This design was run with a modified .lib file in place of the original IHP SG13G2 PDK's. Gate delays, capacitances and power were changed (see the excerpt below), so these are not the results of the original IHP SG13G2. The PDK's .lef, .gds and wire RC files are unchanged.

`config.mk`:
```
export PLATFORM = ihp-sg13g2
export DESIGN_NAME = hdlc_frame_gen
export DESIGN_NICKNAME = d
export VERILOG_FILES = /design/src/rtl/hdlc_frame_gen.sv
export SDC_FILE = /design/constraint.sdc
export NUM_CORES = 1
export LEC_CHECK = 0
export ABC_AREA = 1
export CAP_MARGIN = 10
export CORE_AREA = 18 18 114 117
export DETAILED_ROUTE_END_ITERATION = 8
export DIE_AREA = 0 0 132 135
export DONT_BUFFER_PORTS = 1
export LIB_FILES = /design/modified/sg13g2_stdcell_typ_1p20V_25C.lib
export PLACE_DENSITY = 0.86
export SYNTH_ARGS = -nofsm -noshare
export SYNTH_HDL_FRONTEND = slang
export SYNTH_SLANG_ARGS = --single-unit
```
`constraint.sdc`:
```
create_clock -name Clk -period 3.9 [get_ports Clk]
set_input_delay 0.78 -clock Clk [delete_from_list [all_inputs] [get_ports Clk]]
set_output_delay 0.78 -clock Clk [all_outputs]
set_load 0.02 [all_outputs]
```
`src/rtl/hdlc_frame_gen.sv`:
```
// hdlc_frame_gen - serial HDLC frame generator for driving a receiver's Rx input.
// One line bit per Clk cycle, every field LSB first. A frame is an opening flag,
// the zero-stuffed payload taken byte by byte over a valid/ready handshake, an
// optional CRC-16 FCS, then the closing flag. Frames can also end in an abort
// pattern, either on request or when the payload source underruns.
// Ports:
//   Clk, Rst           clock (one line bit per cycle), async active-low reset
//   Start              pulse: begin a frame (needs IDLE and enough idle ones)
//   DataIn/Valid/Last  payload byte stream; DataLast marks the final byte
//   DataReady          same-cycle pulse: DataIn/DataLast consumed
//   FcsEn, FcsCorrupt  sampled at Start: append FCS / invert FCS bit 0
//   AbortReq           pulse: abort the frame in progress
//   Tx                 serial line output (registered)
//   Busy               frame or abort in progress
//   FrameDone/Aborted  one-cycle pulse with the last closing-flag / abort bit
//   ByteCount          payload bytes consumed in the current/last frame (saturating)
module hdlc_frame_gen #(
   parameter int          IDLE_MIN = 8,
   parameter logic [15:0] FCS_INIT = 16'h0000
) (
   input  logic       Clk,
   input  logic       Rst,
   input  logic       Start,
   input  logic [7:0] DataIn,
   input  logic       DataValid,
   input  logic       DataLast,
   output logic       DataReady,
   input  logic       FcsEn,
   input  logic       FcsCorrupt,
   input  logic       AbortReq,
   output logic       Tx,
   output logic       Busy,
   output logic       FrameDone,
   output logic       Aborted,
   output logic [7:0] ByteCount
);

   localparam int IW = $clog2(IDLE_MIN + 2);
   localparam logic [IW-1:0] IDLE_SAT = IW'(IDLE_MIN);
   localparam logic [7:0] FLAG = 8'h7E;   // 0,1,1,1,1,1,1,0 on the line
   localparam logic [7:0] ABRT = 8'hFE;   // 0,1,1,1,1,1,1,1 on the line

   typedef enum logic [2:0] {S_IDLE, S_OPEN, S_DATA, S_FCS, S_CLOSE, S_ABORT} state_t;

   state_t         state;
   logic [3:0]     bitCnt;     // index of the field bit currently on Tx
   logic [2:0]     onesCnt;    // consecutive ones on Tx inside DATA/FCS
   logic [15:0]    sh;         // remaining bits of the byte or FCS being sent
   logic [15:0]    crc;
   logic           lastByte;
   logic           fcsEnR;
   logic           fcsCorR;
   logic [IW-1:0]  idleCnt;

   logic           abortOk;
   logic           stuffNeed;
   logic           boundary;
   logic           goAbort;
   logic           startOk;
   logic [2:0]     nxtIdx;
   logic [15:0]    fcsVal;

   function automatic logic [15:0] crcStep(input logic [15:0] c, input logic b);
      return {c[14:0], 1'b0} ^ (((c[15] ^ b) == 1'b1) ? 16'h8005 : 16'h0000);
   endfunction

   assign Busy      = (state != S_IDLE);
   assign abortOk   = AbortReq && (state == S_OPEN || state == S_DATA || state == S_FCS);
   // Five ones already on the line: the next bit is a stuffed 0 and the shifter stalls.
   assign stuffNeed = (state == S_DATA || state == S_FCS) && (onesCnt == 3'd5);
   // Byte boundary: the next edge wants a fresh payload byte.
   assign boundary  = (state == S_OPEN && bitCnt[2:0] == 3'd7) ||
                      (state == S_DATA && bitCnt[2:0] == 3'd7 && !stuffNeed && !lastByte);
   assign DataReady = boundary && DataValid && !abortOk;
   assign goAbort   = abortOk || (boundary && !DataValid);
   assign startOk   = (state == S_IDLE) && Start && (idleCnt == IDLE_SAT);
   assign nxtIdx    = bitCnt[2:0] + 3'd1;
   assign fcsVal    = crc ^ {15'd0, fcsCorR};

   always_ff @(posedge Clk or negedge Rst) begin
      if (!Rst) begin
         state     <= S_IDLE;
         Tx        <= 1'b1;
         FrameDone <= 1'b0;
         Aborted   <= 1'b0;
         ByteCount <= 8'd0;
         bitCnt    <= 4'd0;
         onesCnt   <= 3'd0;
         sh        <= 16'd0;
         crc       <= FCS_INIT;
         lastByte  <= 1'b0;
         fcsEnR    <= 1'b0;
         fcsCorR   <= 1'b0;
         idleCnt   <= IDLE_SAT;
      end else begin
         FrameDone <= 1'b0;
         Aborted   <= 1'b0;
         if (goAbort) begin
            // Any pending stuffed 0 is dropped; the abort pattern starts now.
            state   <= S_ABORT;
            Tx      <= 1'b0;
            bitCnt  <= 4'd0;
            onesCnt <= 3'd0;
         end else if (DataReady) begin
            state    <= S_DATA;
            Tx       <= DataIn[0];
            sh       <= {9'd0, DataIn[7:1]};
            crc      <= crcStep(crc, DataIn[0]);
            onesCnt  <= DataIn[0] ? onesCnt + 3'd1 : 3'd0;
            bitCnt   <= 4'd0;
            lastByte <= DataLast;
            if (ByteCount != 8'hFF) ByteCount <= ByteCount + 8'd1;
         end else if (stuffNeed) begin
            Tx      <= 1'b0;
            onesCnt <= 3'd0;
         end else begin
            case (state)
               S_IDLE: begin
                  Tx <= 1'b1;
                  if (idleCnt != IDLE_SAT) idleCnt <= idleCnt + IW'(1);
                  if (startOk) begin
                     state     <= S_OPEN;
                     Tx        <= FLAG[0];
                     bitCnt    <= 4'd0;
                     onesCnt   <= 3'd0;
                     crc       <= FCS_INIT;
                     ByteCount <= 8'd0;
                     fcsEnR    <= FcsEn;
                     fcsCorR   <= FcsCorrupt;
                  end
               end
               S_OPEN: begin
                  bitCnt <= bitCnt + 4'd1;
                  Tx     <= FLAG[nxtIdx];
               end
               S_DATA: begin
                  if (bitCnt[2:0] != 3'd7) begin
                     Tx      <= sh[0];
                     sh      <= {1'b0, sh[15:1]};
                     crc     <= crcStep(crc, sh[0]);
                     onesCnt <= sh[0] ? onesCnt + 3'd1 : 3'd0;
                     bitCnt  <= bitCnt + 4'd1;
                  end else if (fcsEnR) begin
                     state   <= S_FCS;
                     Tx      <= fcsVal[0];
                     sh      <= {1'b0, fcsVal[15:1]};
                     onesCnt <= {2'b00, fcsVal[0]};
                     bitCnt  <= 4'd0;
                  end else begin
                     state   <= S_CLOSE;
                     Tx      <= FLAG[0];
                     onesCnt <= 3'd0;
                     bitCnt  <= 4'd0;
                  end
               end
               S_FCS: begin
                  if (bitCnt != 4'd15) begin
                     Tx      <= sh[0];
                     sh      <= {1'b0, sh[15:1]};
                     onesCnt <= sh[0] ? onesCnt + 3'd1 : 3'd0;
                     bitCnt  <= bitCnt + 4'd1;
                  end else begin
                     state   <= S_CLOSE;
                     Tx      <= FLAG[0];
                     onesCnt <= 3'd0;
                     bitCnt  <= 4'd0;
                  end
               end
               S_CLOSE, S_ABORT: begin
                  if (bitCnt[2:0] == 3'd7) begin
                     state   <= S_IDLE;
                     Tx      <= 1'b1;
                     idleCnt <= '0;
                  end else begin
                     bitCnt <= bitCnt + 4'd1;
                     Tx     <= (state == S_CLOSE) ? FLAG[nxtIdx] : ABRT[nxtIdx];
                     if (bitCnt[2:0] == 3'd6) begin
                        FrameDone <= (state == S_CLOSE);
                        Aborted   <= (state == S_ABORT);
                     end
                  end
               end
               default: state <= S_IDLE;
            endcase
         end
      end
   end

endmodule

```
`ihp-sg13g2_excerpts/config.mk`:
```
# Excerpt of ihp-sg13g2/config.mk
# The design's config.mk overrides what is set with ?=.
export DONT_USE_CELLS += \
sg13g2_lgcp_1 \
sg13g2_sighold \
sg13g2_slgcp_1 \
sg13g2_dfrbp_2
export IO_PLACER_V ?= Metal2
export IO_PLACER_H ?= Metal3
export MIN_ROUTING_LAYER    ?= Metal2
export MAX_ROUTING_LAYER    ?= Metal5
```
`ihp-sg13g2_excerpts/tech.lef`:
```
# Excerpt of ihp-sg13g2/lef/sg13g2_tech.lef
LAYER Metal2
  TYPE ROUTING ;
  DIRECTION VERTICAL ;
  PITCH 0.48 ;
  WIDTH 0.20 ;
END Metal2
LAYER Metal3
  TYPE ROUTING ;
  DIRECTION HORIZONTAL ;
  PITCH 0.42 ;
  WIDTH 0.20 ;
END Metal3
LAYER Metal4
  TYPE ROUTING ;
  DIRECTION VERTICAL ;
  PITCH 0.48 ;
  WIDTH 0.20 ;
END Metal4
LAYER Metal5
  TYPE ROUTING ;
  DIRECTION HORIZONTAL ;
  PITCH 0.42 ;
  WIDTH 0.20 ;
END Metal5
# Excerpt of ihp-sg13g2/lef/sg13g2_stdcell.lef
SITE CoreSite
  CLASS CORE ;
  SIZE 0.48 BY 3.78 ;
END CoreSite
```
`ihp-sg13g2_excerpts/setRC.tcl`:
```
# Excerpt of ihp-sg13g2/setRC.tcl
# Resistance in kohm and capacitance in pF, per um of wire. Final timing uses extracted values instead.
set_layer_rc -layer Metal2 -resistance 2.53519E-03 -capacitance 1.69121E-04
set_layer_rc -layer Metal3 -resistance 1.54329E-03 -capacitance 1.82832E-04
set_layer_rc -layer Metal4 -resistance 6.31424E-04 -capacitance 1.66454E-04
set_layer_rc -layer Metal5 -resistance 6.84051E-04 -capacitance 8.57431E-05
set_wire_rc -signal -resistance 2.07259E-03 -capacitance 1.73072E-04
set_wire_rc -clock -resistance 2.48603E-03 -capacitance 1.44812E-04
```
`ihp-sg13g2_excerpts/modified/cells.lib`:
```
/* Modified .lib (not the original IHP SG13G2 values) */
/* Excerpt of the modified library that the flow read. Cells: for some kinds of gate, the type with
   the most total area after synthesis of the first run. It also covers part of the worst setup path
   after layout of the first run. Some of that path's arcs have their delay table, with only the
   index points near the path's slews and loads. Further tables are examples, with their first few
   index points only. Other cells, attributes and tables are omitted. */
/* /design/modified/sg13g2_stdcell_typ_1p20V_25C.lib (modified) */
library (sg13g2_stdcell_typ_1p20V_25C) {
  delay_model : table_lookup;
  capacitive_load_unit (1,pf);
  leakage_power_unit : "1pW";
  time_unit : "1ns";
  voltage_unit : "1V";
  nom_voltage : 1.2;
  power_lut_template (POWER_7x7ds1) {
    variable_1 : input_transition_time;
    variable_2 : total_output_net_capacitance;
  }
  lu_table_template (TIMING_DELAY_7x7ds1) {
    variable_1 : input_net_transition;
    variable_2 : total_output_net_capacitance;
  }
  power_lut_template (passive_POWER_7x1ds1) {
    variable_1 : input_transition_time;
  }
  cell (sg13g2_a21oi_1) {
    area : 9.072;
    cell_leakage_power : 69.831;
    pin (Y) {
      direction : "output";
      function : "!((A1*A2)+B1)";
      timing () {
        related_pin : "A1";
        timing_sense : negative_unate;
        timing_type : combinational;
        cell_rise (TIMING_DELAY_7x7ds1) {
          index_1 ("0.0186, 0.0966, 0.174");
          index_2 ("0.001, 0.0234, 0.039");
          values ( \
            "0.055354, 0.21087, 0.317108", \
            "0.0857244, 0.249171, 0.35591", \
            "0.102349, 0.281373, 0.389471" \
          );
        }
      }
      internal_power () {
        related_pin : "B1";
        rise_power (POWER_7x7ds1) {
          index_1 ("0.0186, 0.0966");
          index_2 ("0.001, 0.0234, 0.039");
          values ( \
            "0.00308669, 0.00370255, 0.00364574", \
            "0.00300488, 0.00336001, 0.00342612" \
          );
        }
      }
    }
    pin (A1) {
      direction : "input";
      capacitance : 0.00295364;
    }
    pin (A2) {
      direction : "input";
      capacitance : 0.0029885;
    }
    pin (B1) {
      direction : "input";
      capacitance : 0.00282072;
    }
  }
  cell (sg13g2_and3_1) {
    area : 12.7008;
    cell_leakage_power : 126.129;
    pin (X) {
      direction : "output";
      function : "(A*B*C)";
      timing () {
        related_pin : "A";
        timing_sense : positive_unate;
        timing_type : combinational;
        cell_rise (TIMING_DELAY_7x7ds1) {
          index_1 ("0.0186, 0.0966");
          index_2 ("0.001, 0.0234");
          values ( \
            "0.128558, 0.236676", \
            "0.174031, 0.28288" \
          );
        }
      }
    }
    pin (A) {
      direction : "input";
      capacitance : 0.00248501;
    }
    pin (B) {
      direction : "input";
      capacitance : 0.00246412;
    }
    pin (C) {
      direction : "input";
      capacitance : 0.00247203;
    }
  }
  cell (sg13g2_buf_1) {
    area : 7.2576;
    cell_leakage_power : 67.2934;
    pin (X) {
      direction : "output";
      function : "A";
      timing () {
        related_pin : "A";
        timing_sense : positive_unate;
        timing_type : combinational;
        cell_fall (TIMING_DELAY_7x7ds1) {
          index_1 ("0.0186, 0.0966, 0.174, 0.3294");
          index_2 ("0.001, 0.0234, 0.039, 0.0648");
          values ( \
            "0.0405777, 0.0830761, 0.109936, 0.154129", \
            "0.0658206, 0.109445, 0.136355, 0.180584", \
            "0.0811742, 0.125867, 0.152862, 0.197209", \
            "0.102198, 0.149834, 0.176755, 0.221151" \
          );
        }
      }
    }
    pin (A) {
      direction : "input";
      capacitance : 0.0026029;
    }
  }
  cell (sg13g2_dfrbpq_1) {
    area : 48.9888;
    cell_leakage_power : 260.363;
    pin (Q) {
      direction : "output";
      function : "IQ";
      timing () {
        related_pin : "CLK";
        timing_sense : non_unate;
        timing_type : rising_edge;
        cell_fall (TIMING_DELAY_7x7ds1) {
          index_1 ("0.0186, 0.0966");
          index_2 ("0.0234, 0.039, 0.0648");
          values ( \
            "0.163112, 0.19011, 0.23467", \
            "0.192545, 0.21965, 0.264187" \
          );
        }
      }
    }
    pin (CLK) {
      direction : "input";
      capacitance : 0.00368367;
      internal_power () {
        rise_power (passive_POWER_7x1ds1) {
          index_1 ("0.0186, 0.0966, 0.174");
          values ( \
            "0.0171225, 0.0165238, 0.0165647" \
          );
        }
      }
    }
    pin (D) {
      direction : "input";
      capacitance : 0.00188809;
    }
    pin (RESET_B) {
      direction : "input";
      capacitance : 0.00676526;
    }
    ff (IQ,IQN) {
      clear : "RESET_B'";
      clocked_on : "CLK";
      next_state : "D";
    }
  }
  cell (sg13g2_inv_1) {
    area : 5.4432;
    cell_leakage_power : 36.5419;
    pin (Y) {
      direction : "output";
      function : "!(A)";
      timing () {
        related_pin : "A";
        timing_sense : negative_unate;
        timing_type : combinational;
        cell_rise (TIMING_DELAY_7x7ds1) {
          index_1 ("0.0186, 0.0966, 0.174");
          index_2 ("0.001, 0.0234, 0.039");
          values ( \
            "0.0306414, 0.126496, 0.190924", \
            "0.0593518, 0.189795, 0.25679", \
            "0.0736944, 0.239935, 0.314743" \
          );
        }
      }
    }
    pin (A) {
      direction : "input";
      capacitance : 0.00263805;
    }
  }
  cell (sg13g2_mux2_1) {
    area : 18.144;
    cell_leakage_power : 206.925;
    pin (X) {
      direction : "output";
      function : "(!S*A0)+(S*A1)";
      timing () {
        related_pin : "A0";
        timing_sense : positive_unate;
        timing_type : combinational;
        cell_rise (TIMING_DELAY_7x7ds1) {
          index_1 ("0.0186, 0.0966, 0.174");
          index_2 ("0.001, 0.0234, 0.039");
          values ( \
            "0.0707639, 0.134018, 0.173778", \
            "0.102573, 0.166126, 0.205972", \
            "0.12422, 0.188572, 0.228546" \
          );
        }
      }
    }
    pin (A0) {
      direction : "input";
      capacitance : 0.00311422;
    }
    pin (A1) {
      direction : "input";
      capacitance : 0.00323076;
    }
    pin (S) {
      direction : "input";
      capacitance : 0.00565635;
    }
  }
  cell (sg13g2_nand2_1) {
    area : 7.2576;
    cell_leakage_power : 56.8719;
    pin (Y) {
      direction : "output";
      function : "!(A*B)";
      timing () {
        related_pin : "A";
        timing_sense : negative_unate;
        timing_type : combinational;
        cell_rise (TIMING_DELAY_7x7ds1) {
          index_1 ("0.0186, 0.0966");
          index_2 ("0.001, 0.0234");
          values ( \
            "0.0297606, 0.113787", \
            "0.0572543, 0.169662" \
          );
        }
      }
      internal_power () {
        related_pin : "B";
        rise_power (POWER_7x7ds1) {
          index_1 ("0.0186, 0.0966");
          index_2 ("0.001, 0.0234, 0.039");
          values ( \
            "0.00272377, 0.00292979, 0.00289532", \
            "0.00251076, 0.00273971, 0.00274696" \
          );
        }
      }
    }
    pin (A) {
      direction : "input";
      capacitance : 0.00285707;
    }
    pin (B) {
      direction : "input";
      capacitance : 0.00294834;
    }
  }
  cell (sg13g2_nand2_2) {
    area : 10.8864;
    pin (Y) {
      direction : "output";
      function : "!(A*B)";
      timing () {
        related_pin : "A";
        timing_sense : negative_unate;
        timing_type : combinational;
        cell_fall (TIMING_DELAY_7x7ds1) {
          index_1 ("0.174, 0.3294");
          index_2 ("0.001, 0.0468, 0.078, 0.1296");
          values ( \
            "0.0792018, 0.269654, 0.363234, 0.509557", \
            "0.0999995, 0.343766, 0.453162, 0.612411" \
          );
        }
      }
    }
    pin (A) {
      direction : "input";
      capacitance : 0.0055357;
    }
    pin (B) {
      direction : "input";
      capacitance : 0.005656;
    }
  }
  cell (sg13g2_nor2_1) {
    area : 7.2576;
    cell_leakage_power : 46.4372;
    pin (Y) {
      direction : "output";
      function : "!(A+B)";
      timing () {
        related_pin : "A";
        timing_sense : negative_unate;
        timing_type : combinational;
        cell_rise (TIMING_DELAY_7x7ds1) {
          index_1 ("0.0966, 0.174, 0.3294, 0.6408");
          index_2 ("0.001, 0.0234");
          values ( \
            "0.07414, 0.230565", \
            "0.0886688, 0.261251", \
            "0.106451, 0.315229", \
            "0.127885, 0.400848" \
          );
        }
      }
    }
    pin (A) {
      direction : "input";
      capacitance : 0.00383126;
    }
    pin (B) {
      direction : "input";
      capacitance : 0.00367802;
    }
  }
  cell (sg13g2_o21ai_1) {
    area : 9.072;
    cell_leakage_power : 69.652;
    pin (Y) {
      direction : "output";
      function : "!((A1+A2)*B1)";
      timing () {
        related_pin : "A1";
        timing_sense : negative_unate;
        timing_type : combinational;
        cell_rise (TIMING_DELAY_7x7ds1) {
          index_1 ("0.0186, 0.0966");
          index_2 ("0.001, 0.0234");
          values ( \
            "0.0935781, 0.313078", \
            "0.133488, 0.358445" \
          );
        }
      }
    }
    pin (A1) {
      direction : "input";
      capacitance : 0.00377614;
    }
    pin (A2) {
      direction : "input";
      capacitance : 0.00374147;
    }
    pin (B1) {
      direction : "input";
      capacitance : 0.00359479;
    }
  }
  cell (sg13g2_xnor2_1) {
    area : 14.5152;
    cell_leakage_power : 148.023;
    pin (Y) {
      direction : "output";
      function : "!(A^B)";
      timing () {
        related_pin : "A";
        timing_sense : non_unate;
        timing_type : combinational;
        cell_rise (TIMING_DELAY_7x7ds1) {
          index_1 ("0.0186, 0.0966, 0.174");
          index_2 ("0.001, 0.0234, 0.039");
          values ( \
            "0.0576599, 0.1976, 0.292928", \
            "0.0868541, 0.231698, 0.327412", \
            "0.10499, 0.261149, 0.35769" \
          );
        }
      }
    }
    pin (A) {
      direction : "input";
      capacitance : 0.0053407;
    }
    pin (B) {
      direction : "input";
      capacitance : 0.00483389;
    }
  }
}
```
(results with the modified .lib)
# ---- Use of the excerpt's cells after synthesis of the first run
# cell_type n total_area_um2
set synth_cell_usage {}
lappend synth_cell_usage {dfrbpq_1 59 2890.3}
lappend synth_cell_usage {nand2_1 122 885.4}
lappend synth_cell_usage {a21oi_1 38 344.7}
lappend synth_cell_usage {nor2_1 46 333.8}
lappend synth_cell_usage {o21ai_1 34 308.4}
lappend synth_cell_usage {inv_1 35 190.5}
lappend synth_cell_usage {buf_1 12 87.1}
lappend synth_cell_usage {xnor2_1 6 87.1}
lappend synth_cell_usage {nand2_2 6 65.3}
lappend synth_cell_usage {mux2_1 2 36.3}
lappend synth_cell_usage {and3_1 1 12.7}
lappend synth_cell_usage {{other types (16)} 81 791.0}
lappend synth_cell_usage {total 442 6032.8}

# ---- Cell delays on the worst setup path of the routed design of the first run
# Extracted parasitics: loads include the wires, and delays are computed at the effective capacitance, not at the whole load.
dict set report layout_path_start {
  path_type {reg2reg}
  launch_clock_arrival_ns 0.2633
}
# cell_type arc edges wire_delay_in_ns input_transition_ns load_pF arc_delay_ns t_out_ns
set layout_path_arcs {}
lappend layout_path_arcs {dfrbpq_1 CLK->Q rise->fall 0.0000 0.0246 0.0323 0.1804 0.4437}
lappend layout_path_arcs {inv_1 A->Y fall->rise 0.0002 0.0815 0.0130 0.1203 0.5642}
lappend layout_path_arcs {nand2_1 B->Y rise->fall 0.0001 0.1042 0.0476 0.3510 0.9153}
lappend layout_path_arcs {nor2_1 A->Y fall->rise 0.0004 0.3586 0.0126 0.2197 1.1353}
lappend layout_path_arcs {nand2_2 A->Y rise->fall 0.0001 0.1775 0.0487 0.2766 1.4121}
lappend layout_path_arcs {inv_2 A->Y fall->rise 0.0007 0.2238 0.0212 0.1527 1.5655}
lappend layout_path_arcs {nor2_1 B->Y rise->fall 0.0002 0.1264 0.0200 0.1353 1.7010}
lappend layout_path_arcs {nor2_1 A->Y fall->rise 0.0004 0.1440 0.0037 0.1029 1.8043}
lappend layout_path_arcs {nand2_1 B->Y rise->fall 0.0000 0.0692 0.0235 0.1996 2.0039}
lappend layout_path_arcs {buf_1 A->X fall->fall 0.0003 0.1880 0.0241 0.1292 2.1335}
lappend layout_path_arcs {buf_1 A->X fall->fall 0.0001 0.0635 0.0366 0.1208 2.2544}
lappend layout_path_arcs {inv_1 A->Y fall->rise 0.0005 0.0914 0.0083 0.0992 2.3540}
lappend layout_path_arcs {nand2_1 B->Y rise->fall 0.0001 0.0792 0.0049 0.0945 2.4486}
lappend layout_path_arcs {nand2_1 A->Y fall->rise 0.0000 0.0585 0.0051 0.0618 2.5104}
dict set report layout_path_end {
  t_arrival_ns 2.5105
  required_ns 4.0596
  path_slack_ns 1.5491
}

(results with the modified .lib)
==> results of run 1 <==
power by group:
part	switching, W	total [W]	internal, W
combinational	0.000274	0.000440	0.000166
clock	0.000204	0.000698	0.000494
sequential	0.0000591	0.00150	0.00144
cell usage in the layout (no fill, tap or decap):
cell type	Yosys	final
nand2_1	122	122
dfrbpq_1	59	59
nor2_1	46	46
a21oi_1	38	38
inv_1	35	35
o21ai_1	34	34
nand3_1	27	27
buf_1	12	23
buf_8	0	16
nor2b_1	15	15
nor3_1	11	11
nand2_2	6	6
xnor2_1	6	6
buf_4	0	6
nor2_2	5	5
inv_2	4	4
nand2b_1	3	3
nor3_2	2	2
nand3b_1	2	2
xor2_1	2	2
mux2_1	2	2
nand4_1	2	2
a22oi_1	2	2
nor2b_2	1	1
a21oi_2	1	1
and3_1	1	1
a21o_1	1	1
nor4_1	1	1
per-stage QoR:
stage | worst slack [ns] | power [W] | instance area (sq um) | hold WS (ns) | util
2_1_floorplan | 1.59 | 0.00184 | 6030 | 0.250 | -
3_3_place_gp | 1.56 | 0.00192 | 6090 | 0.261 | 0.675
6_report | 1.55 | 0.00264 | 6560 | 0.265 | 0.727
4_1_cts | 1.56 | 0.00264 | 6560 | 0.268 | 0.727
5_1_grt | 1.22 | 0.00273 | 6560 | 0.276 | 0.727
3_5_place_dp | 1.45 | 0.00194 | 6090 | 0.263 | 0.675
flip-flops by register name, summed over array words and instances, names as in the netlist, 3 cells and up:
| register | count |
|---|---|
| idleCnt | 4 |
| ByteCount | 8 |
| crc | 16 |
| bitCnt | 4 |
| sh | 15 |
| onesCnt | 3 |
| state | 3 |
layout make-up:
cell class                      instances  area (sq um)  share of cell area
Timing Repair Buffer                   23           167              0.0254
Inverter                               39           220              0.0335
Clock buffer                           22           464              0.0708
Sequential cell                        59          2890               0.441
Multi-Input combinational cell        330          2820               0.430
routing by layer:
layer   up-vias  track usage  part of all wire
Metal1     1533            -                 -
Metal2     1337        0.231              0.51
Metal3      110        0.137              0.44
Metal4        4      0.00273             0.051
Metal5        -            0            0.0014
path summary, 6_finish.rpt:
path | from | to | cells past startpoint
worst max-delay path | state[2]$_DFFE_PN0P_ | crc[15]$_DFFE_PN0P_ | 13
worst min-delay path | fcsCorR$_DFFE_PN0P_ | fcsCorR$_DFFE_PN0P_ | 1
worst max register to register | state[2]$_DFFE_PN0P_ | crc[15]$_DFFE_PN0P_ | 13
worst min register to register | fcsCorR$_DFFE_PN0P_ | fcsCorR$_DFFE_PN0P_ | 1
max in group asynchronous | Rst | sh[0]$_DFFE_PN0P_ | 0
min in group asynchronous | Rst | crc[6]$_DFFE_PN0P_ | 0
cell usage after synthesis:
| master | count |
|---|---|
| a22oi_1 | 2 |
| nand2_1 | 122 |
| xor2_1 | 2 |
| mux2_1 | 2 |
| nor2b_2 | 1 |
| nand2_2 | 6 |
| a21oi_2 | 1 |
| a21oi_1 | 38 |
| buf_2 | 2 |
| and3_1 | 1 |
| nor3_2 | 2 |
| a21o_1 | 1 |
| xnor2_1 | 6 |
| nand3_1 | 27 |
| inv_1 | 35 |
| nand2b_1 | 3 |
| o21ai_1 | 34 |
| nor2_1 | 46 |
| buf_1 | 12 |
| nor2_2 | 5 |
| inv_2 | 4 |
| nor3_1 | 11 |
| nor2b_1 | 15 |
| nand4_1 | 2 |
| nand3b_1 | 2 |
| dfrbpq_1 | 59 |
| nor4_1 | 1 |
cell families (layout without fill, tap and decap cells):
kind of cell / count (synthesis) / count (layout) / synth area share
and+or+nand+nor: 244 / 244 / 0.325
AOI/OAI and AO/OA: 76 / 76 / 0.116
DFF: 59 / 59 / 0.479
buffers and inverters: 53 / 84 / 0.0538
xor gates and xnor gates: 8 / 8 / 0.0192
muxes: 2 / 2 / 0.00602
==> flow_metrics.env, run 1 <==
export IMPL_synth_net_count=458
export IMPL_grt_max_degree=60
export IMPL_cp_required_ns=4.06
export IMPL_ant_nets=0
export IMPL_critPathKind="reg2reg"
export IMPL_die_area_sq_um=17800
export IMPL_yosysTopAreaCellShare=0.479
export IMPL_finalNetCount=486
export IMPL_setup_viol=0
export IMPL_cts_root_buf="buf_4"
export IMPL_rows=25
export IMPL_portBuffers=0
export IMPL_via_count=2984
export IMPL_overflow=0
export IMPL_slew_violations=0
export IMPL_fmaxAchievable_mhz=425
export IMPL_power_leakage_nw=114
export IMPL_die_w_um=132
export IMPL_crit_chain="inv_1, nand2_1, nor2_1, nand2_2, inv_2, nor2_1, nor2_1, nand2_1, buf_1, buf_1, inv_1, nand2_1, nand2_1"
export IMPL_chipHeight_um=135
export IMPL_route_metal4_wl_um=555
export IMPL_period_share=0.603
export IMPL_min_path_type="reg2reg"
export IMPL_nFillCells=418
export IMPL_violations="fanout limit"
export IMPL_hpwl_um=8070
export IMPL_grt_pass1_wl_um=17800
export IMPL_wirelength_um=10800
export IMPL_first_iter_violations=253
export IMPL_fin_skew_ns=0.0102
export IMPL_drv_fanout=1
export IMPL_drt_metal2_wl_um=5490
export IMPL_worst_ep_arrival_time_ns=2.51
export IMPL_dpl_cell_count=451
export IMPL_worst_slew_pin_slew_ns=0.359
export IMPL_path_max_fanout=8
export IMPL_synth_cell_types=27
export IMPL_cts_tree="done"
export IMPL_crit_path_end_kind="flip-flop"
export IMPL_avgSynthCellArea_sq_um=13.6
export IMPL_yosys_area_top_type="dfrbpq_1"
export IMPL_insertedDiodeCount=0
export IMPL_crit_slowest_cell="nand2_1"
export IMPL_path_common_cell="nand2_1"
export IMPL_slowest_delay_ns=0.35
export IMPL_yosys_register_bits=59
export IMPL_grt_pass1_vias=2934
export IMPL_layout_drive_gt1_share=0.0867
export IMPL_maxCapViolCount=0
export IMPL_ioPinCount=29
export IMPL_firstDrtPassIters=4
export IMPL_syn_inst=442
export IMPL_clkSinkCount=59
export IMPL_relSlewSlack=0.857
export IMPL_wl_per_cell_um=22.9
export IMPL_hold_viol_final=0
export IMPL_cts_buffers=17
export IMPL_path_clk_slew_ns=0.02
export IMPL_netlist_top_cells_area="dfrbpq_1 (48%), nand2_1 (15%), a21oi_1 (5.7%), nor2_1 (5.5%), o21ai_1 (5.1%)"
export IMPL_gp_congestion=0.492
export IMPL_grt_use_total=0.0894
export IMPL_rsz0062_at_grt="no"
export IMPL_syn_area_sq_um=6030
export IMPL_postCtsSetupBuffers=0
export IMPL_period_minus_slack_ns=2.35
export IMPL_dr_wl_metal3_um=4760
export IMPL_vias_per_cell=6.31
export IMPL_clock_latency_ns=0.27
export IMPL_area_growth_pct=8.72
export IMPL_cts_hold_buf=0
export IMPL_synth_warnings=1
export IMPL_cts_resized=0
export IMPL_antenna_found_initial=0
export IMPL_core_sq_um=9030
export IMPL_ir_worst_vdd_mv=3.63
export IMPL_path_buf_inv=5
export IMPL_regToRegSetupSlack_ns=1.55
export IMPL_status="complete, but fails checks"
export IMPL_cellPowerDensity_nw_per_um2=403
export IMPL_ys_seq_area_frac=0.479
export IMPL_startpoint_type="flip-flop"
export IMPL_fin_cells=473
export IMPL_route_detailed_drc=0
export IMPL_tns_ns=0
export IMPL_nWellTaps=0
export IMPL_initial_core_util=0.668
export IMPL_cts_buffer_depth=2
export IMPL_htreeDepth=4
export IMPL_path_delay_family="simple AND/OR/NAND/NOR gates"
(Power assumes the default switching activity.)
==> inputs of run 2 (changes only) <==
Settings changed: ABC_AREA 1 to 0, CORE_AREA 18 18 114 117 to 18 18 126 129, DIE_AREA 0 0 132 135 to 0 0 144 147, PLACE_DENSITY 0.86 to 0.77.
Clock period 3.9 ns to 2.1 ns, I/O delays scaled along.
(results with the modified .lib)
==> flow_metrics.env, run 2 <==
export IMPL_status="complete, but fails checks"
export IMPL_violations="fanout limit"
export IMPL_ys_flop_type="dfrbpq_1"
export IMPL_cts_buffers=17
export IMPL_ant_nets=0
export IMPL_netlist_top_cells_area="dfrbpq_1 (45%), nand2_1 (8.1%), o21ai_1 (6.5%), a21oi_1 (4.8%), mux2_1 (4.5%)"
export IMPL_route_detailed_drc=0
export IMPL_firstDrtPassIters=4
export IMPL_r2r_start="state[1]$_DFFE_PN0P_"
export IMPL_finalNetCount=457
export IMPL_clkSinkCount=59
export IMPL_cts_buffer_depth=2
export IMPL_grt_pass1_wl_um=18000
export IMPL_core_sq_um=11800
export IMPL_vias_per_cell=6.56
export IMPL_rows=29
export IMPL_portBuffers=0
export IMPL_clock_latency_ns=0.27
export IMPL_whs_ns=0.241
export IMPL_slowest_delay_ns=0.28
export IMPL_gp_congestion=0.507
export IMPL_area_growth_pct=5.62
export IMPL_setup_viol=0
export IMPL_path_max_fanout=8
export IMPL_path_delay_family="buffers and inverters"
export IMPL_worstRegToRegCells=10
export IMPL_insertedDiodeCount=0
export IMPL_period_minus_slack_ns=1.92
export IMPL_synth_cell_types=40
export IMPL_yosys_area_top_type="dfrbpq_1"
export IMPL_worst_slew_pin_slew_ns=0.431
export IMPL_drv_fanout=1
export IMPL_path_clk_slew_ns=0.03
export IMPL_cts_hold_buf=0
export IMPL_die_area_sq_um=21200
export IMPL_cts_root_buf="buf_4"
export IMPL_via_count=2911
export IMPL_tns_ns=0
export IMPL_hpwl_um=8050
export IMPL_layout_setup_ws_ns=0.178
export IMPL_grt_max_degree=60
export IMPL_initial_core_util=0.547
export IMPL_htreeDepth=4
export IMPL_min_path_type="in2async"
export IMPL_mostFrequentLayoutCells="nand2_1 (72), dfrbpq_1 (59), o21ai_1 (46), a21oi_1 (34), buf_1 (32)"
export IMPL_overflow=0
export IMPL_die_w_um=144
export IMPL_startpoint_type="flip-flop"
export IMPL_largest_reg_flops=16
export IMPL_synth_most_common_cell="nand2_1"
export IMPL_yosysTopAreaCellShare=0.448
export IMPL_regToRegSetupSlack_ns=0.33
export IMPL_utilization=0.578
export IMPL_fin_skew_ns=0.00450
export IMPL_grt_pass1_vias=2941
export IMPL_first_iter_violations=241
export IMPL_nWellTaps=0
export IMPL_relSlewSlack=0.828
export IMPL_critPathKind="reg2out"
export IMPL_cellPowerDensity_nw_per_um2=690
export IMPL_syn_area_sq_um=6450
export IMPL_synth_net_count=425
export IMPL_ir_worst_vdd_mv=4.21
export IMPL_path_buf_inv=3
export IMPL_ys_seq_area_frac=0.448
export IMPL_regMostFlops="crc"
export IMPL_crit_chain="buf_1, nor2b_1, nand3_1, a21o_2, inv_2, buf_2"
export IMPL_layout_commonest_cell="nand2_1"
export IMPL_yosys_register_bits=59
export IMPL_hold_viol_final=0
export IMPL_grt_use_total=0.0754
export IMPL_antenna_found_initial=0
export IMPL_synth_warnings=1
export IMPL_worst_ep_arrival_time_ns=1.50
export IMPL_rsz0062_at_grt="no"
export IMPL_cts_tree="done"
export IMPL_power_w=0.00470
export IMPL_syn_inst=409
export IMPL_dp_slack_ns=0.101
export IMPL_synth_commonest_cells="nand2_1 (72), dfrbpq_1 (59), o21ai_1 (46)"
export IMPL_maxCapViolCount=0
export IMPL_fmaxAchievable_mhz=520
export IMPL_wl_per_cell_um=24.6
export IMPL_wirelength_um=10900
export IMPL_nFillCells=649
export IMPL_crit_slowest_cell="a21o_2"
export IMPL_reg_top3="crc (16), sh (15), ByteCount (8)"
export IMPL_crit_path_end_kind="output pin"
export IMPL_period_share=0.915
export IMPL_avgSynthCellArea_sq_um=15.8
export IMPL_slew_violations=0
export IMPL_cp_required_ns=1.68
export IMPL_layout_drive_gt1_share=0.101
export IMPL_rr_endpoint="sh[5]$_DFFE_PN0P_"
export IMPL_chipHeight_um=147
export IMPL_power_leakage_nw=211
export IMPL_ioPinCount=29
## run 2: worst reg2reg max path, stage by stage (launching register included)
cell and delay [ns]:
dfrbpq_1 0.21, buf_1 0.14, nor2b_1 0.17, nand3_1 0.14, a21o_2 0.28, inv_2 0.16, buf_1 0.14, buf_1 0.14
nand2_1 0.11, o21ai_1 0.09, mux2_1 0.11
## run 2: cell type report
class | instances | area [sq um] | area share
clock buffer | 22 | 464 | 0.0682
inverter | 13 | 76.2 | 0.0112
multi-input combinational | 315 | 3120 | 0.458
sequential | 59 | 2890 | 0.424
timing repair buffer | 35 | 265 | 0.0389
## run 2: cell families (layout without fill, tap and decap cells)
family                    count (synthesis)  after routing  synth area share
muxes                                    21             21            0.0605
xor gates and xnor gates                 10             10            0.0225
DFF                                      59             59             0.448
and+or+nand+nor                         182            182             0.245
buffers and inverters                    35             70            0.0689
AOI/OAI and AO/OA                       102            102             0.155
## run 2: metal layers
| layer | global-route usage | up-vias | routed length [um] |
|---|---|---|---|
| Metal5 | 0 | - | 0 |
| Metal4 | 0.000444 | 0 | 262 |
| Metal3 | 0.123 | 61 | 5210 |
| Metal2 | 0.186 | 1323 | 5440 |
| Metal1 | - | 1527 | - |
## run 2: through the flow
step | instance area [sq um] | std cells
finish | 6810 | 444
global route | 6810 | 444
CTS | 6800 | 443
detailed placement | 6340 | 421
global placement | 6340 | 421
floorplan | 6450 | 409
## run 2: what timing repair did
item,in CTS,in global routing
endpoints found under the setup margin,0,1
setup buffers,0,1
resized for setup,0,2
## run 2: worst max-delay path by stage
stage	startpoint	cells after the start	slack, ns	endpoint
6_report	state[1]$_DFFE_PN0P_	6	0.18	DataReady
5_1_grt	state[1]$_DFFE_PN0P_	6	0.02	DataReady
4_1_cts	bitCnt[1]$_DFFE_PN0P_	5	0.08	DataReady
3_5_place_dp	DataValid	9	0.10	sh[5]$_DFFE_PN0P_
3_3_place_gp	DataValid	9	0.22	sh[3]$_DFFE_PN0P_
2_1_floorplan	DataValid	8	0.33	DataReady
## run 2: report_power, final
group	internal (W)	switching, W	total (W)
Combinational	0.000309	0.000385	0.000694
Sequential	0.00261	0.0000874	0.00270
Clock	0.000918	0.000393	0.00131
Total	0.00384	0.000865	0.00470
==> inputs of run 3 (changes only) <==
Settings changed: PLACE_DENSITY 0.77 to 0.87.
(results with the modified .lib)
==> flow_metrics.env, run 3 (same netlist as run 2, synthesis figures left out) <==
export IMPL_grt_pass1_wl_um=18900
export IMPL_regMostFlops="crc"
export IMPL_r2r_start="state[1]$_DFFE_PN0P_"
export IMPL_core_sq_um=11800
export IMPL_violations="fanout limit"
export IMPL_grt_max_degree=60
export IMPL_finalNetCount=459
export IMPL_min_path_type="in2async"
export IMPL_cellPowerDensity_nw_per_um2=690
export IMPL_critPathKind="reg2out"
export IMPL_use_metal4=0.00333
export IMPL_drt_metal2_wl_um=5570
export IMPL_reg_top3="crc (16), sh (15), ByteCount (8)"
export IMPL_grtUsagemetal2=0.197
export IMPL_insertedDiodeCount=0
export IMPL_period_share=0.906
export IMPL_antenna_found_initial=0
export IMPL_cts_root_buf="buf_4"
export IMPL_cts_buffers=17
export IMPL_die_area_sq_um=21200
export IMPL_status="complete, but fails checks"
export IMPL_overflow=0
export IMPL_cp_required_ns=1.68
export IMPL_route_metal4_wl_um=670
export IMPL_startpoint_type="flip-flop"
export IMPL_relSlewSlack=0.837
export IMPL_crit_end="DataReady"
export IMPL_path_max_fanout=8
export IMPL_cp_startpoint="state[1]$_DFFE_PN0P_"
export IMPL_power_leakage_nw=215
export IMPL_layout_drive_gt1_share=0.0964
export IMPL_hold_viol_final=0
export IMPL_hpwl_um=8470
export IMPL_ant_nets=0
export IMPL_path_clk_slew_ns=0.02
export IMPL_grt_pass1_vias=3035
export IMPL_route_detailed_drc=0
export IMPL_largest_reg_flops=16
export IMPL_cts_buffer_depth=2
export IMPL_drv_fanout=1
export IMPL_chipHeight_um=147
export IMPL_vias_per_cell=6.86
export IMPL_worst_slew_pin_slew_ns=0.408
export IMPL_rows=29
export IMPL_grt_busiest_layer="Metal2"
export IMPL_ir_worst_vdd_mv=5.42
export IMPL_crit_path_end_kind="output pin"
export IMPL_worstRegToRegCells=8
export IMPL_cts_hold_buf=0
export IMPL_layout_commonest_cell="nand2_1"
export IMPL_gp_congestion=0.503
export IMPL_rr_endpoint="crc[9]$_DFFE_PN0P_"
export IMPL_firstDrtPassIters=4
export IMPL_mostFrequentLayoutCells="nand2_1 (72), dfrbpq_1 (59), o21ai_1 (46), buf_1 (35), a21oi_1 (34)"
export IMPL_wl_per_cell_um=25.5
export IMPL_portBuffers=0
export IMPL_regToRegSetupSlack_ns=0.37
export IMPL_die_w_um=144
export IMPL_initial_core_util=0.547
export IMPL_worst_ep_arrival_time_ns=1.48
export IMPL_ioPinCount=29
export IMPL_maxCapViolCount=0
export IMPL_period_minus_slack_ns=1.90
export IMPL_setup_viol=0
export IMPL_clock_latency_ns=0.26
export IMPL_power_w=0.00471
export IMPL_first_iter_violations=272
export IMPL_layout_setup_ws_ns=0.198
export IMPL_use_metal3=0.120
export IMPL_htreeDepth=4
export IMPL_via_count=3061
export IMPL_utilization=0.579
export IMPL_dr_wl_metal3_um=5100
export IMPL_grt_use_total=0.0773
export IMPL_nFillCells=617
export IMPL_nWellTaps=0
export IMPL_fin_skew_ns=0.00608
export IMPL_fmaxAchievable_mhz=526
export IMPL_cts_tree="done"
export IMPL_tns_ns=0
export IMPL_slew_violations=0
export IMPL_area_growth_pct=5.76
export IMPL_clkSinkCount=59
export IMPL_rsz0062_at_grt="no"
export IMPL_wirelength_um=11400
export IMPL_dp_slack_ns=0.140
==> run 3: cell count changes in the layout (fill, tap and decap cells not counted), sizes merged <==
cell | before | now
buf | 57 | 59
==> run 3: worst max-delay path, stage by stage (launching register included) <==
cell and delay, ns:
dfrbpq_1 0.20, buf_1 0.15, nor2b_1 0.18, nand3_1 0.15, a21o_1 0.26, inv_4 0.12
buf_1 0.16
==> run 3: how the worst min path moves through the flow <==
stage	slack, ns	depth (start not counted)	end	startpoint
after floorplan	0.25	1	sh[10]$_DFFE_PN0P_	sh[10]$_DFFE_PN0P_
final	0.24	0	sh[2]$_DFFE_PN0P_	Rst
after global routing	0.25	0	sh[2]$_DFFE_PN0P_	Rst
after CTS	0.26	0	sh[2]$_DFFE_PN0P_	Rst
after detailed placement	0.26	1	sh[11]$_DFFE_PN0P_	sh[11]$_DFFE_PN0P_
after global placement	0.26	1	sh[13]$_DFFE_PN0P_	sh[13]$_DFFE_PN0P_
==> run 3: report_power, final <==
part	internal (W)	switching [W]
combinational	0.000311	0.000391
sequential	0.00261	0.0000980
clock	0.000918	0.000382
total	0.00384	0.000872
==> run 3: layout make-up <==
class                      instances  area (sq um)  share of cell area
sequential                        59          2890               0.424
clock buffer                      22           464              0.0681
inverter                          13          79.8              0.0117
timing repair buffer              37           272              0.0399
multi-input combinational        315          3120               0.457
==> run 3: timing repair <==
item	in CTS	in global routing
setup endpoints to repair	0	1
resized for setup	0	1
setup buffers	0	1
endpoints found under the hold margin	0	0
==> run 3: layer usage <==
metal	part of all wire	vias up
Metal5	0.0028	-
Metal4	0.059	7
Metal3	0.45	132
Metal2	0.49	1387
Metal1	-	1535
==> run 3: stage by stage <==
stage | instances | area, sq um | hold slack (ns)
floorplan | 409 | 6450 | 0.246
global placement | 423 | 6350 | 0.255
detailed placement | 423 | 6350 | 0.258
CTS | 445 | 6810 | 0.258
global route | 446 | 6820 | 0.251
finish | 446 | 6820 | 0.243
